**src/rtl/ps2_pkg.sv**
```systemverilog
// Shared types and constants for the PS/2 scan-code receiver.
package ps2_pkg;

  typedef enum logic [1:0] {
    IDLE   = 2'd0,
    DATA   = 2'd1,
    PARITY = 2'd2,
    STOP   = 2'd3
  } ps2_state_e;

  localparam logic [7:0]  PS2_BREAK     = 8'hF0;
  localparam logic [7:0]  PS2_EXT       = 8'hE0;
  localparam int unsigned PS2_DATA_BITS = 8;

  // Odd parity: data bits plus parity bit must contain an odd number of ones.
  function automatic logic odd_parity_ok(input logic [7:0] data, input logic par);
    return ^{data, par};
  endfunction

endpackage

```
**src/rtl/ps2_frame_rx.sv**
```systemverilog
// PS/2 frame receiver: pin synchronizers, falling-edge detect, 11-bit frame FSM
// and inter-edge timeout. Parity checking is enabled by defining PS2_PARITY_CHECK_EN.
module ps2_frame_rx
  import ps2_pkg::*;
#(
  parameter int unsigned TIMEOUT_CYCLES = 50000,
  parameter int unsigned CNT_W          = 16
) (
  input  logic       clock,
  input  logic       reset,
  input  logic       i_ps2_clk,
  input  logic       i_ps2_data,
  output logic [7:0] o_byte,
  output logic       o_frame_ok,
  output logic       o_frame_err
);

  logic [2:0]       r_clk_sync;
  logic [1:0]       r_dat_sync;
  ps2_state_e       r_state, w_state_d;
  logic [2:0]       r_bit_cnt, w_bit_cnt_d;
  logic [7:0]       r_shift, w_shift_d;
  logic             r_par, w_par_d;
  logic [CNT_W-1:0] r_tcnt, w_tcnt_d;

  logic w_fall;
  logic w_bit;
  logic w_timeout;
  logic w_frame_good;

  // [0],[1] form the two-flop synchronizer; [2] is the previous sample for edge detect.
  assign w_fall = r_clk_sync[2] & ~r_clk_sync[1];
  assign w_bit  = r_dat_sync[1];
  assign o_byte = r_shift;

  // Synchronizers reset to the idle-bus level.
  always_ff @(posedge clock or posedge reset) begin
    if (reset) begin
      r_clk_sync <= 3'b111;
      r_dat_sync <= 2'b11;
    end else begin
      r_clk_sync <= {r_clk_sync[1:0], i_ps2_clk};
      r_dat_sync <= {r_dat_sync[0], i_ps2_data};
    end
  end

  // Frame state, bit counter, shift register, parity latch and timeout counter.
  always_ff @(posedge clock or posedge reset) begin
    if (reset) begin
      r_state   <= IDLE;
      r_bit_cnt <= '0;
      r_shift   <= '0;
      r_par     <= 1'b0;
      r_tcnt    <= '0;
    end else begin
      r_state   <= w_state_d;
      r_bit_cnt <= w_bit_cnt_d;
      r_shift   <= w_shift_d;
      r_par     <= w_par_d;
      r_tcnt    <= w_tcnt_d;
    end
  end

`ifdef PS2_PARITY_CHECK_EN
  assign w_frame_good = w_bit & odd_parity_ok(r_shift, r_par);
`else
  assign w_frame_good = w_bit;
`endif

  // A falling edge in the same cycle as the limit counts as activity, not a timeout.
  assign w_timeout = (r_state != IDLE) && !w_fall && (r_tcnt == CNT_W'(TIMEOUT_CYCLES - 1));

  // Next-state and frame result decode.
  always_comb begin
    w_state_d   = r_state;
    w_bit_cnt_d = r_bit_cnt;
    w_shift_d   = r_shift;
    w_par_d     = r_par;
    w_tcnt_d    = w_fall ? '0 : r_tcnt + CNT_W'(1);
    o_frame_ok  = 1'b0;
    o_frame_err = 1'b0;
    if (w_timeout) begin
      w_state_d   = IDLE;
      w_shift_d   = '0;
      w_tcnt_d    = '0;
      o_frame_err = 1'b1;
    end else begin
      unique case (r_state)
        IDLE: begin
          w_tcnt_d = '0;
          if (w_fall && !w_bit) begin
            w_state_d   = DATA;
            w_bit_cnt_d = '0;
          end
        end
        DATA: begin
          if (w_fall) begin
            w_shift_d   = {w_bit, r_shift[7:1]};
            w_bit_cnt_d = r_bit_cnt + 3'd1;
            if (r_bit_cnt == 3'(PS2_DATA_BITS - 1)) w_state_d = PARITY;
          end
        end
        PARITY: begin
          if (w_fall) begin
            w_par_d   = w_bit;
            w_state_d = STOP;
          end
        end
        STOP: begin
          if (w_fall) begin
            w_state_d = IDLE;
            if (w_frame_good) o_frame_ok = 1'b1;
            else              o_frame_err = 1'b1;
          end
        end
        default: w_state_d = IDLE;
      endcase
    end
  end

endmodule

```
**src/rtl/ps2_scancode_rx.sv**
```systemverilog
// PS/2 scan-code receiver top: strips F0/E0 prefixes and holds the current make code.
// Optional parity checking in the frame receiver: PS2_PARITY_CHECK_EN.
module ps2_scancode_rx
  import ps2_pkg::*;
#(
  parameter int unsigned TIMEOUT_CYCLES = 50000,
  parameter int unsigned CNT_W          = 16
) (
  input  logic       clock,
  input  logic       reset,
  input  logic       ps2_clk,
  input  logic       ps2_data,
  output logic [7:0] ps2_out,
  output logic       key_valid,
  output logic       frame_err
);

  logic [7:0] w_byte;
  logic       w_frame_ok;
  logic       w_frame_err;

  logic [7:0] r_out, w_out_d;
  logic       r_key_valid, w_key_valid_d;
  logic       r_frame_err;
  logic       r_brk, w_brk_d;
  logic       r_ext, w_ext_d;

  ps2_frame_rx #(
    .TIMEOUT_CYCLES(TIMEOUT_CYCLES),
    .CNT_W         (CNT_W)
  ) u_frame_rx (
    .clock      (clock),
    .reset      (reset),
    .i_ps2_clk  (ps2_clk),
    .i_ps2_data (ps2_data),
    .o_byte     (w_byte),
    .o_frame_ok (w_frame_ok),
    .o_frame_err(w_frame_err)
  );

  // Prefix decoder: break consumes the next byte; extended codes are dropped so they
  // never alias keypad make codes.
  always_comb begin
    w_out_d       = r_out;
    w_key_valid_d = 1'b0;
    w_brk_d       = r_brk;
    w_ext_d       = r_ext;
    if (w_frame_ok) begin
      if (w_byte == PS2_BREAK) begin
        w_brk_d = 1'b1;
      end else if (w_byte == PS2_EXT) begin
        w_ext_d = 1'b1;
      end else if (r_brk) begin
        w_brk_d = 1'b0;
        w_ext_d = 1'b0;
        if (w_byte == r_out) w_out_d = 8'h00;
      end else if (r_ext) begin
        w_ext_d = 1'b0;
      end else begin
        w_out_d       = w_byte;
        w_key_valid_d = 1'b1;
      end
    end
  end

  // Output and prefix-flag registers.
  always_ff @(posedge clock or posedge reset) begin
    if (reset) begin
      r_out       <= 8'h00;
      r_key_valid <= 1'b0;
      r_frame_err <= 1'b0;
      r_brk       <= 1'b0;
      r_ext       <= 1'b0;
    end else begin
      r_out       <= w_out_d;
      r_key_valid <= w_key_valid_d;
      r_frame_err <= w_frame_err;
      r_brk       <= w_brk_d;
      r_ext       <= w_ext_d;
    end
  end

  assign ps2_out   = r_out;
  assign key_valid = r_key_valid;
  assign frame_err = r_frame_err;

endmodule

```
**config.mk**
```make
export PLATFORM = ihp-sg13g2
export DESIGN_NAME = ps2_scancode_rx
export DESIGN_NICKNAME = d
export VERILOG_FILES = /design/src/rtl/ps2_pkg.sv /design/src/rtl/ps2_frame_rx.sv /design/src/rtl/ps2_scancode_rx.sv
export SDC_FILE = /design/constraint.sdc
export NUM_CORES = 1
export LEC_CHECK = 0
export BUFFER_PORTS_ARGS = -buffer_cell sg13g2_buf_2
export CAP_MARGIN = 20
export CORE_ASPECT_RATIO = 1.25
export CORE_MARGIN = 35
export CORE_UTILIZATION = 53
export DETAILED_ROUTE_END_ITERATION = 10
export PLACE_DENSITY = 0.76
export SYNTH_ARGS = -nofsm -noshare
export SYNTH_HDL_FRONTEND = slang
export SYNTH_HIERARCHICAL = 1
export SYNTH_SLANG_ARGS = --single-unit
```
**constraint.sdc**
```tcl
create_clock -name clock -period 1.5 [get_ports clock]
set_input_delay 0 -clock clock [delete_from_list [all_inputs] [get_ports clock]]
set_output_delay 0 -clock clock [all_outputs]
set_load 0.02 [all_outputs]
```
* Word-level counts from Yosys, hierarchy flattened
Cells that the tools add are included.
Cells by class: $add $sub $neg 2, equal/unequal tests 18, muxes and demuxes 35, bitwise operators 5, reduce and logical (&&, ||, !) cells 16
Operators with widths (count):
- $mux 16 | 3
- $mux 8 | 6
- $add 16x1->16 const B | 1
- $eq 16x16->1 const B | 1
- $eq 8x8->1 const B | 2
- $mux 1 | 16
- $ne 3x1->1 const B | 5
- $mux 2 | 6
- $reduce_and 5->1 | 2
- $eq 8x8->1 | 1
- $pmux 2 s4 | 1
- $reduce_bool 2->1 | 4
- $mux 3 | 2
- $ne 2x1->1 const B | 3
- $pmux 3 s2 | 1
- $reduce_and 2->1 | 3
- $eq 2x2->1 const B | 2
- $ne 2x2->1 const B | 2
- $not 1->1 | 4
- $reduce_and 4->1 | 1
- $add 3x1->3 const B | 1
- $eq 3x3->1 const B | 1
- $logic_and 1x1->1 | 3
- $eq 2x1->1 const B | 1
- 3 further kinds | 4
Storage, ports and cells: flip-flop bits (word level) 46, input port bits 4, output and inout port bits 10, word-level logic and storage cells 87

* Depth between registers and ports, before layout
Gate-level depths: netlist (run 1).
depth after elaboration 7, mapped depth 8, mapped depth without buffers 6

* Modules after synthesis
Netlist (run 1), hierarchy kept.
Modules (own cells, without submodules):
- ps2_frame_rx | instances 1, cells an instance 164, area each 2874.0 µm², seq. area each 1665.6 µm²
- ps2_scancode_rx | instances 1, cells an instance 69, area each 1206.6 µm², seq. area each 587.9 µm²

* Worst setup path before layout (run 1)
Ideal clock, no wire load.
path type flip-flop to flip-flop, start reg u_frame_rx.r_state[0], end reg r_out[4], in the netlist ps2_out[4], library setup time 0.128 ns, arrival 1.339 ns, data required time 1.372 ns, path slack 0.033 ns, cell stages (with the launch flop) 9, buffers on the path 2, period minus slack after synthesis 1.467 ns, cells stage by stage dfrbpq_1 nand3b_1 buf_1 nor3_1 nor2b_1 nand2b_1 buf_2 or4_2 o21ai_1
Between the ends: longest elaborated chain between the ends 5, elaborated cells on any way between the ends 7, those cells by class 1 x eq/ne; 2 x mux; 4 x reduce/logical
Ends and longest elaborated chain:
- start: declaration | RTL line ps2_frame_rx.sv:20 | ps2_state_e r_state, w_state_d;
- start signal: assignment | RTL line ps2_frame_rx.sv:56 | r_state <= w_state_d;
- $reduce_bool 2->1 | RTL line ps2_frame_rx.sv:71 | assign w_timeout = (r_state != IDLE) && !w_fall && (r_tcnt == CNT_W'(TIMEOUT_CYCLES - 1));
- $logic_and 1x1->1 (2 in a row) | RTL line ps2_frame_rx.sv:71
- $mux 1 * | RTL line ps2_frame_rx.sv:82 | if (w_timeout) begin
- named net w_frame_ok | RTL line ps2_scancode_rx.sv:19 | logic w_frame_ok;
- $reduce_and 5->1 (no source line) *
- end signal: assignment | RTL line ps2_scancode_rx.sv:75 | r_out <= w_out_d;
- end: declaration | RTL line ps2_scancode_rx.sv:22 | logic [7:0] r_out, w_out_d;
The timed path passes the listed nets; every way through them passes the cells marked *. A chain may end at the register's enable or synchronous reset.

* Worst setup path after layout (run 1)
start reg u_frame_rx.r_state[0], end reg r_out[3], in the netlist ps2_out[3]
The elaborated chain is that of the path after synthesis.

==> results of run 1 <==
## power by group through the flow
stage / clock, W / combinational (W) / sequential (W)
2_1_floorplan: 0 / 0.000411 / 0.00222
6_report: 0.000478 / 0.000592 / 0.00221
4_1_cts: 0.000494 / 0.000596 / 0.00222
3_5_place_dp: 0 / 0.000592 / 0.00224
3_3_place_gp: 0 / 0.000582 / 0.00223
5_1_grt: 0.000540 / 0.000664 / 0.00224
## cell usage in the layout (no fill, tap or decap), drive strengths merged, types with 8 or more instances in the layout
cell / netlist / routed
a21oi: 15 / 15
buf: 9 / 44
dfrbpq: 46 / 46
inv: 15 / 17
nand2: 14 / 14
nand4: 8 / 8
nor2: 27 / 27
nor4: 10 / 10
o21ai: 29 / 29
xnor2: 21 / 21
## cells by family (layout without fill, tap and decap cells)
| kind of cell | after synthesis | in the layout | synth area share |
|---|---|---|---|
| DFF | 46 | 46 | 0.552 |
| buffers and inverters | 24 | 63 | 0.0414 |
| AOI/OAI and AO/OA | 44 | 44 | 0.0978 |
| muxes | 1 | 1 | 0.00445 |
| xor gates and xnor gates | 23 | 23 | 0.0818 |
| and+or+nand+nor | 95 | 95 | 0.222 |
## worst max-delay path, delay by kind of cell (launching register included)
family	cells	cell delay [ns]
compound gates	1	0.14
flops	1	0.25
simple gates	4	0.82
## flip-flops by register name, indices dropped and copies added (netlist names)
signal	count
frame_err	1
key_valid	1
ps2_out	8
r_brk	1
r_ext	1
u_frame_rx/o_byte	8
u_frame_rx/r_bit_cnt	3
u_frame_rx/r_clk_sync	3
u_frame_rx/r_dat_sync	2
u_frame_rx/r_state	2
u_frame_rx/r_tcnt	16
## repair_timing
action | in CTS | in global routing
endpoints found under the setup margin | 0 | 1
endpoints found under the hold margin | 2 | 0
resized for setup | 0 | 1
hold buffers | 2 | 0
## per-stage QoR
step | worst slack (ns) | cell area [um^2]
after global routing | 0.0412 | 4450
after global placement | 0.210 | 4270
after detailed placement | 0.140 | 4270
final | 0.165 | 4450
after CTS | 0.125 | 4450
after floorplan | 0.0326 | 4080
## layout make-up
class	instances	area [um^2]	share of cell area
Clock buffer	9	131	0.0293
Clock inverter	2	10.9	0.00244
Inverter	15	81.6	0.0183
Multi-Input combinational cell	163	1660	0.374
Sequential cell	46	2250	0.506
Timing Repair Buffer	37	312	0.0701
## final timing paths
check | depth (start not counted) | from | to
min in group clock | 0 | u_frame_rx/r_dat_sync[0] | u_frame_rx/r_dat_sync[1]
worst min register to register | 0 | u_frame_rx/r_dat_sync[0] | u_frame_rx/r_dat_sync[1]
max in group asynchronous | 4 | reset | u_frame_rx/r_bit_cnt[1]
worst min-delay path | 2 | reset | ps2_out[0]
worst max register to register | 5 | u_frame_rx/r_state[0] | ps2_out[3]
worst max-delay path | 5 | u_frame_rx/r_state[0] | ps2_out[3]
## metal layers
metal	vias up	part of all wire	wire [um]	GRT usage
Metal5	-	0.00050	3	0
Metal4	2	0.023	138	0
Metal3	30	0.41	2480	0.0480
Metal2	746	0.56	3380	0.0919
Metal1	911	-	-	-
==> run summary, run 1 <==
Max Fclk - 749 MHz
Switch share - 0.232
Avg Cell Area, Syn - 17.5 um^2
Syn. warnings - 4
Num tapcells - 0
Clk slew on worst S/H paths - 0.04 ns
DRT iter0 DRCs - 123
Worst Path Required - 1.59 ns
Sequential share of the synthesized area - 0.552
Switch Pwr - 0.000763 W
Core Box Area - 0.00739 mm^2
Share of power burned in registers - 0.674
Die height - 168 um
Most frequent cells after synthesis - 46 x dfrbpq_1, 29 x o21ai_1, 27 x nor2_1, 21 x xnor2_1
Vias in the first global route - 1578
# H-tree levels - 3
First-pass GRT wire length - 9550 um
Initial antenna violation count - 0
Post-layout util - 0.602
TritonCTS clock tree - done
Worst-case clock buffer depth - 2
Worst Tran Pin Value - 0.349 ns
Layout area overhead - 9.12%
Total Power - 0.00328 W
Minimum hold slack - 0.0617 ns
Io pins - 14
Setup TNS Final - 0 ns
Slowest CP cell - nor4_2
Die width - 148 um
Largest net degree at the start of global routing - 9
Hold/Removal Path Class - input port to async pin
Vias per std cell - 6.21
Crit end category - register
Site row count - 25
Ant. Diodes - 0
Max Cap Viol - 0
Post-CTS Setup Bufs - 0
Share of power burned in combinational logic - 0.180
Worst path arrival time - 1.43 ns
Top post-synthesis cells by area - dfrbpq_1 55%, xnor2_1 7.5%, o21ai_1 6.4%
# DRC - 0
Fin. Hold Viols - 0
Post-synth cell types - 26
Worst vdd ir - 18.3 mV
Final period util - 0.890
Max-fanout violation count - 0
Crit-path cells - nand3b_1 -> nor3_1 -> nand4_1 -> nor4_2 -> o21ai_1
Int Pwr - 0.00252 W
CTS Buf Count - 9
Relative slew margins - 0.861
RSZ-0062 raised after global routing - false
Gr ovfl total - 0
Min Tclk post-route - 1.33 ns
GP Congestion - 0.476
Count of TritonRoute iterations in the first routing pass - 4
Largest area contributor in the netlist - dfrbpq_1
Synth Register Bits - 46
Final net count - 276
Count of final setup violators - 0
Most frequent cell after synthesis - dfrbpq_1
Final Skew - 0.00462 ns
Root Buffer - buf_4
Detailed-placement wirelength estimate - 4610 um
Leakage - 202 nW
Post-Syn Area - 0.00408 mm^2
Reg2reg setup slack - 0.17 ns
Post-Route WL - 6000 um
Critical path peak fanout - 8
IO buf count - 13
Vias - 1689
FILL cells - 386
Later-pin clock latency in the skew report - 0.23 ns
Max Slew Vio Count - 0
Post-route ant nets - 0
GRT Util Overall - 0.0339
Max incr delay on CP - 0.35 ns
Share of the synthesized area in the top cell type - 0.552
Mapped Nets - 237
Syn Inst Count - 233
Clock network power share - 0.146
Predominant post-synthesis flop cell - dfrbpq_1
Die area - 0.0250 mm^2
Setup CP Type - register to register
Clock sinks - 46
Layout cell share with drive strength beyond 1 - 0.114
Initial Util - 0.552
Status - completed
Crit start category - register
PwrDens - 737 mW/mm^2
Placed Cells - 259
WL per Instance - 22.0 um
Post-route insts no fill - 272
No activity file was read; power rests on OpenSTA's default activity.
==> run 2, diff against run 1 <==
- CORE_UTILIZATION: 53 -> 55
- CTS_BUF_LIST: unset -> sg13g2_buf_8
- PLACE_DENSITY: 0.76 -> 0.79
==> run 2 against run 1 <==
Compared with the run above: worst hold slack improved by 0.060 ns; clock power increased by 54%; combinational power increased by 0.8%; routed wire length increased by 7.2%; core utilization increased by 4.6 points; die area decreased by 2.0%; non-clock buffer count decreased by 1; clock skew decreased by 0.00098 ns; largest cell class unchanged; largest power group unchanged.
==> run summary, run 2 (same netlist as run 1, synthesis figures left out) <==
# DRC - 0 (unchanged)
Crit-path most repeated cell - o21ai_1
Crit start category - register
Clock network power share - 0.207 (+0.061)
Finished Cell Area - 0.00452 mm^2 (+1.5%)
Vias per std cell - 6.51 (+4.9%)
Wire length on Metal4 - 346 um (+150%)
Die width - 147 um (-0.97%)
DRT iter0 DRCs - 166 (+35%)
Vias - 1765 (+4.5%)
GP Congestion - 0.461 (-3.1%)
Worst vdd ir - 4.99 mV (-73%)
Die area - 0.0245 mm^2 (-2.0%)
IO buf count - 13 (unchanged)
Count of TritonRoute iterations in the first routing pass - 4 (unchanged)
Post-Route WL - 6420 um (+7.2%)
Count of final setup violators - 0 (unchanged)
Largest net degree at the start of global routing - 9 (unchanged)
Reg with most FFs - u_frame_rx/r_tcnt
Initial antenna violation count - 0 (unchanged)
PwrDens - 788 mW/mm^2 (+6.9%)
Worst Path Required - 1.54 ns (-0.05 ns)
Fin. Hold Viols - 0 (unchanged)
Worst path arrival time - 1.39 ns (-0.04 ns)
Max Cap Viol - 0 (unchanged)
Setup TNS Final - 0 ns (unchanged)
Site row count - 24 (-4.0%)
Slowest CP cell - dfrbpq_1
# H-tree levels - 3 (unchanged)
Relative slew margins - 0.859 (-0.00156)
Status - completed
Initial Util - 0.586 (+0.0338)
Layout cell share with drive strength beyond 1 - 0.107 (-0.00696)
Worst r2r dst - ps2_out[1]
Leakage - 175 nW (-13%)
Clock sinks - 46 (unchanged)
FILL cells - 350 (-9.3%)
WL per Instance - 23.7 um (+7.6%)
Placed Instance Area - 0.00426 mm^2 (-0.21%)
Num tapcells - 0 (unchanged)
Ant. Diodes - 0 (unchanged)
Worst-case clock buffer depth - 2 (unchanged)
Switch Pwr - 0.000821 W (+7.6%)
Clk slew on worst S/H paths - 0.03 ns (about the same)
Int Pwr - 0.00274 W (+8.8%)
Share of power burned in combinational logic - 0.168 (-0.012)
Core Box Area - 0.00697 mm^2 (-5.8%)
Worst R2R Start - u_frame_rx/r_state[0]
Largest register FFs - 16 (unchanged)
RSZ-0062 raised after global routing - false
Metal3 wire len - 2540 um (+2.3%)
Max Fclk - 737 MHz (-1.6%)
R2R depth - 7 (+2)
Die height - 166 um (-1.1%)
Later-pin clock latency in the skew report - 0.17 ns (-0.06 ns)
Switch share - 0.231 (-0.00182)
CTS Buf Count - 9 (unchanged)
First-pass GRT wire length - 10300 um (+7.9%)
TritonCTS clock tree - done
Crit end category - register
Layout area overhead - 10.8%
Crit-path cells - nand3b_1 -> nor3_1 -> nor2b_1 -> nand2b_1 -> buf_1 -> o21ai_1 -> o21ai_1
Critical path peak fanout - 8 (unchanged)
GRT Util Overall - 0.0360 (+0.00218)
Post-CTS Setup Bufs - 0 (unchanged)
Root Buffer - buf_8
Max-fanout violation count - 0 (unchanged)
Gr ovfl total - 0 (unchanged)
Reg2reg setup slack - 0.14 ns (-0.02 ns)
Max incr delay on CP - 0.24 ns (-0.11 ns)
Final Skew - 0.00365 ns (-0.000977 ns)
Final period util - 0.904 (+0.0147)
Most common cell after layout, fill and taps aside - dfrbpq_1
Detailed-placement wirelength estimate - 4820 um (+4.6%)
Share of power burned in registers - 0.625 (-0.049)
Vias in the first global route - 1695 (+7.4%)
DRT Metal2 WL - 3540 um (+4.9%)
Hold/Removal Path Class - input port to async pin
Setup CP Type - register to register
Final net count - 275 (-0.36%)
Post-route ant nets - 0 (unchanged)
Io pins - 14 (unchanged)
Worst Tran Pin Value - 0.353 ns (+0.00391 ns)
Min Tclk post-route - 1.36 ns (+0.0220 ns)
Max Slew Vio Count - 0 (unchanged)
Commonest non-fill, non-tap cells in the layout - 46 x dfrbpq_1, 29 x o21ai_1, 27 x nor2_1
run 2: through the flow:
stage                     power [W]  std cells  worst slack (ns)  utilization  hold WS [ns]
after CTS                   0.00359        271             0.142        0.649         0.119
final                       0.00356        271             0.143        0.649         0.121
after global routing        0.00372        271            0.0118        0.649         0.145
after detailed placement    0.00284        258             0.155        0.612         0.111
after floorplan             0.00263        233            0.0326            -        0.0508
after global placement      0.00281        258             0.224        0.612         0.109
run 2: timing repair:
action,CTS,global route
hold endpoints to repair,2,0
gates resized for setup,0,0
hold buffers,2,0
run 2: power by group through the flow:
stage | Combinational, W | Sequential, W | Clock [W]
6_report | 0.000597 | 0.00223 | 0.000738
3_5_place_dp | 0.000595 | 0.00225 | 0
5_1_grt | 0.000671 | 0.00226 | 0.000794
3_3_place_gp | 0.000576 | 0.00223 | 0
2_1_floorplan | 0.000411 | 0.00222 | 0
4_1_cts | 0.000605 | 0.00223 | 0.000758
run 2: how the worst max path moves through the flow:
stage	slack, ns	from	end
detailed placement	0.16	u_frame_rx/r_state[0]	ps2_out[1]
floorplan	0.03	u_frame_rx/r_state[0]	ps2_out[4]
global placement	0.22	u_frame_rx/r_state[0]	ps2_out[0]
global route	0.01	u_frame_rx/r_state[0]	ps2_out[1]
finish	0.14	u_frame_rx/r_state[0]	ps2_out[1]
CTS	0.14	u_frame_rx/r_state[0]	ps2_out[1]
run 2: layout make-up:
type | instances | area, um^2 | area share
timing repair buffer | 36 | 303 | 0.0670
clock buffer | 9 | 212 | 0.0470
multi-input combinational | 163 | 1660 | 0.367
clock inverter | 2 | 10.9 | 0.00241
sequential | 46 | 2250 | 0.499
inverter | 15 | 81.6 | 0.0181
run 2: metal layers:
layer / share of wire / vias up / track usage
Metal4: 0.054 / 0 / 0
Metal2: 0.55 / 776 / 0.0983
Metal5: 0 / - / 0
Metal3: 0.39 / 72 / 0.0505
Metal1: - / 917 / -
run 2: critical path: cells and delay by family, from the launching register on:
kind / cells / cell delay, ns
and+or+nand+nor: 4 / 0.62
DFF: 1 / 0.24
AOI/OAI and AO/OA: 2 / 0.19
buffers and inverters: 1 / 0.17
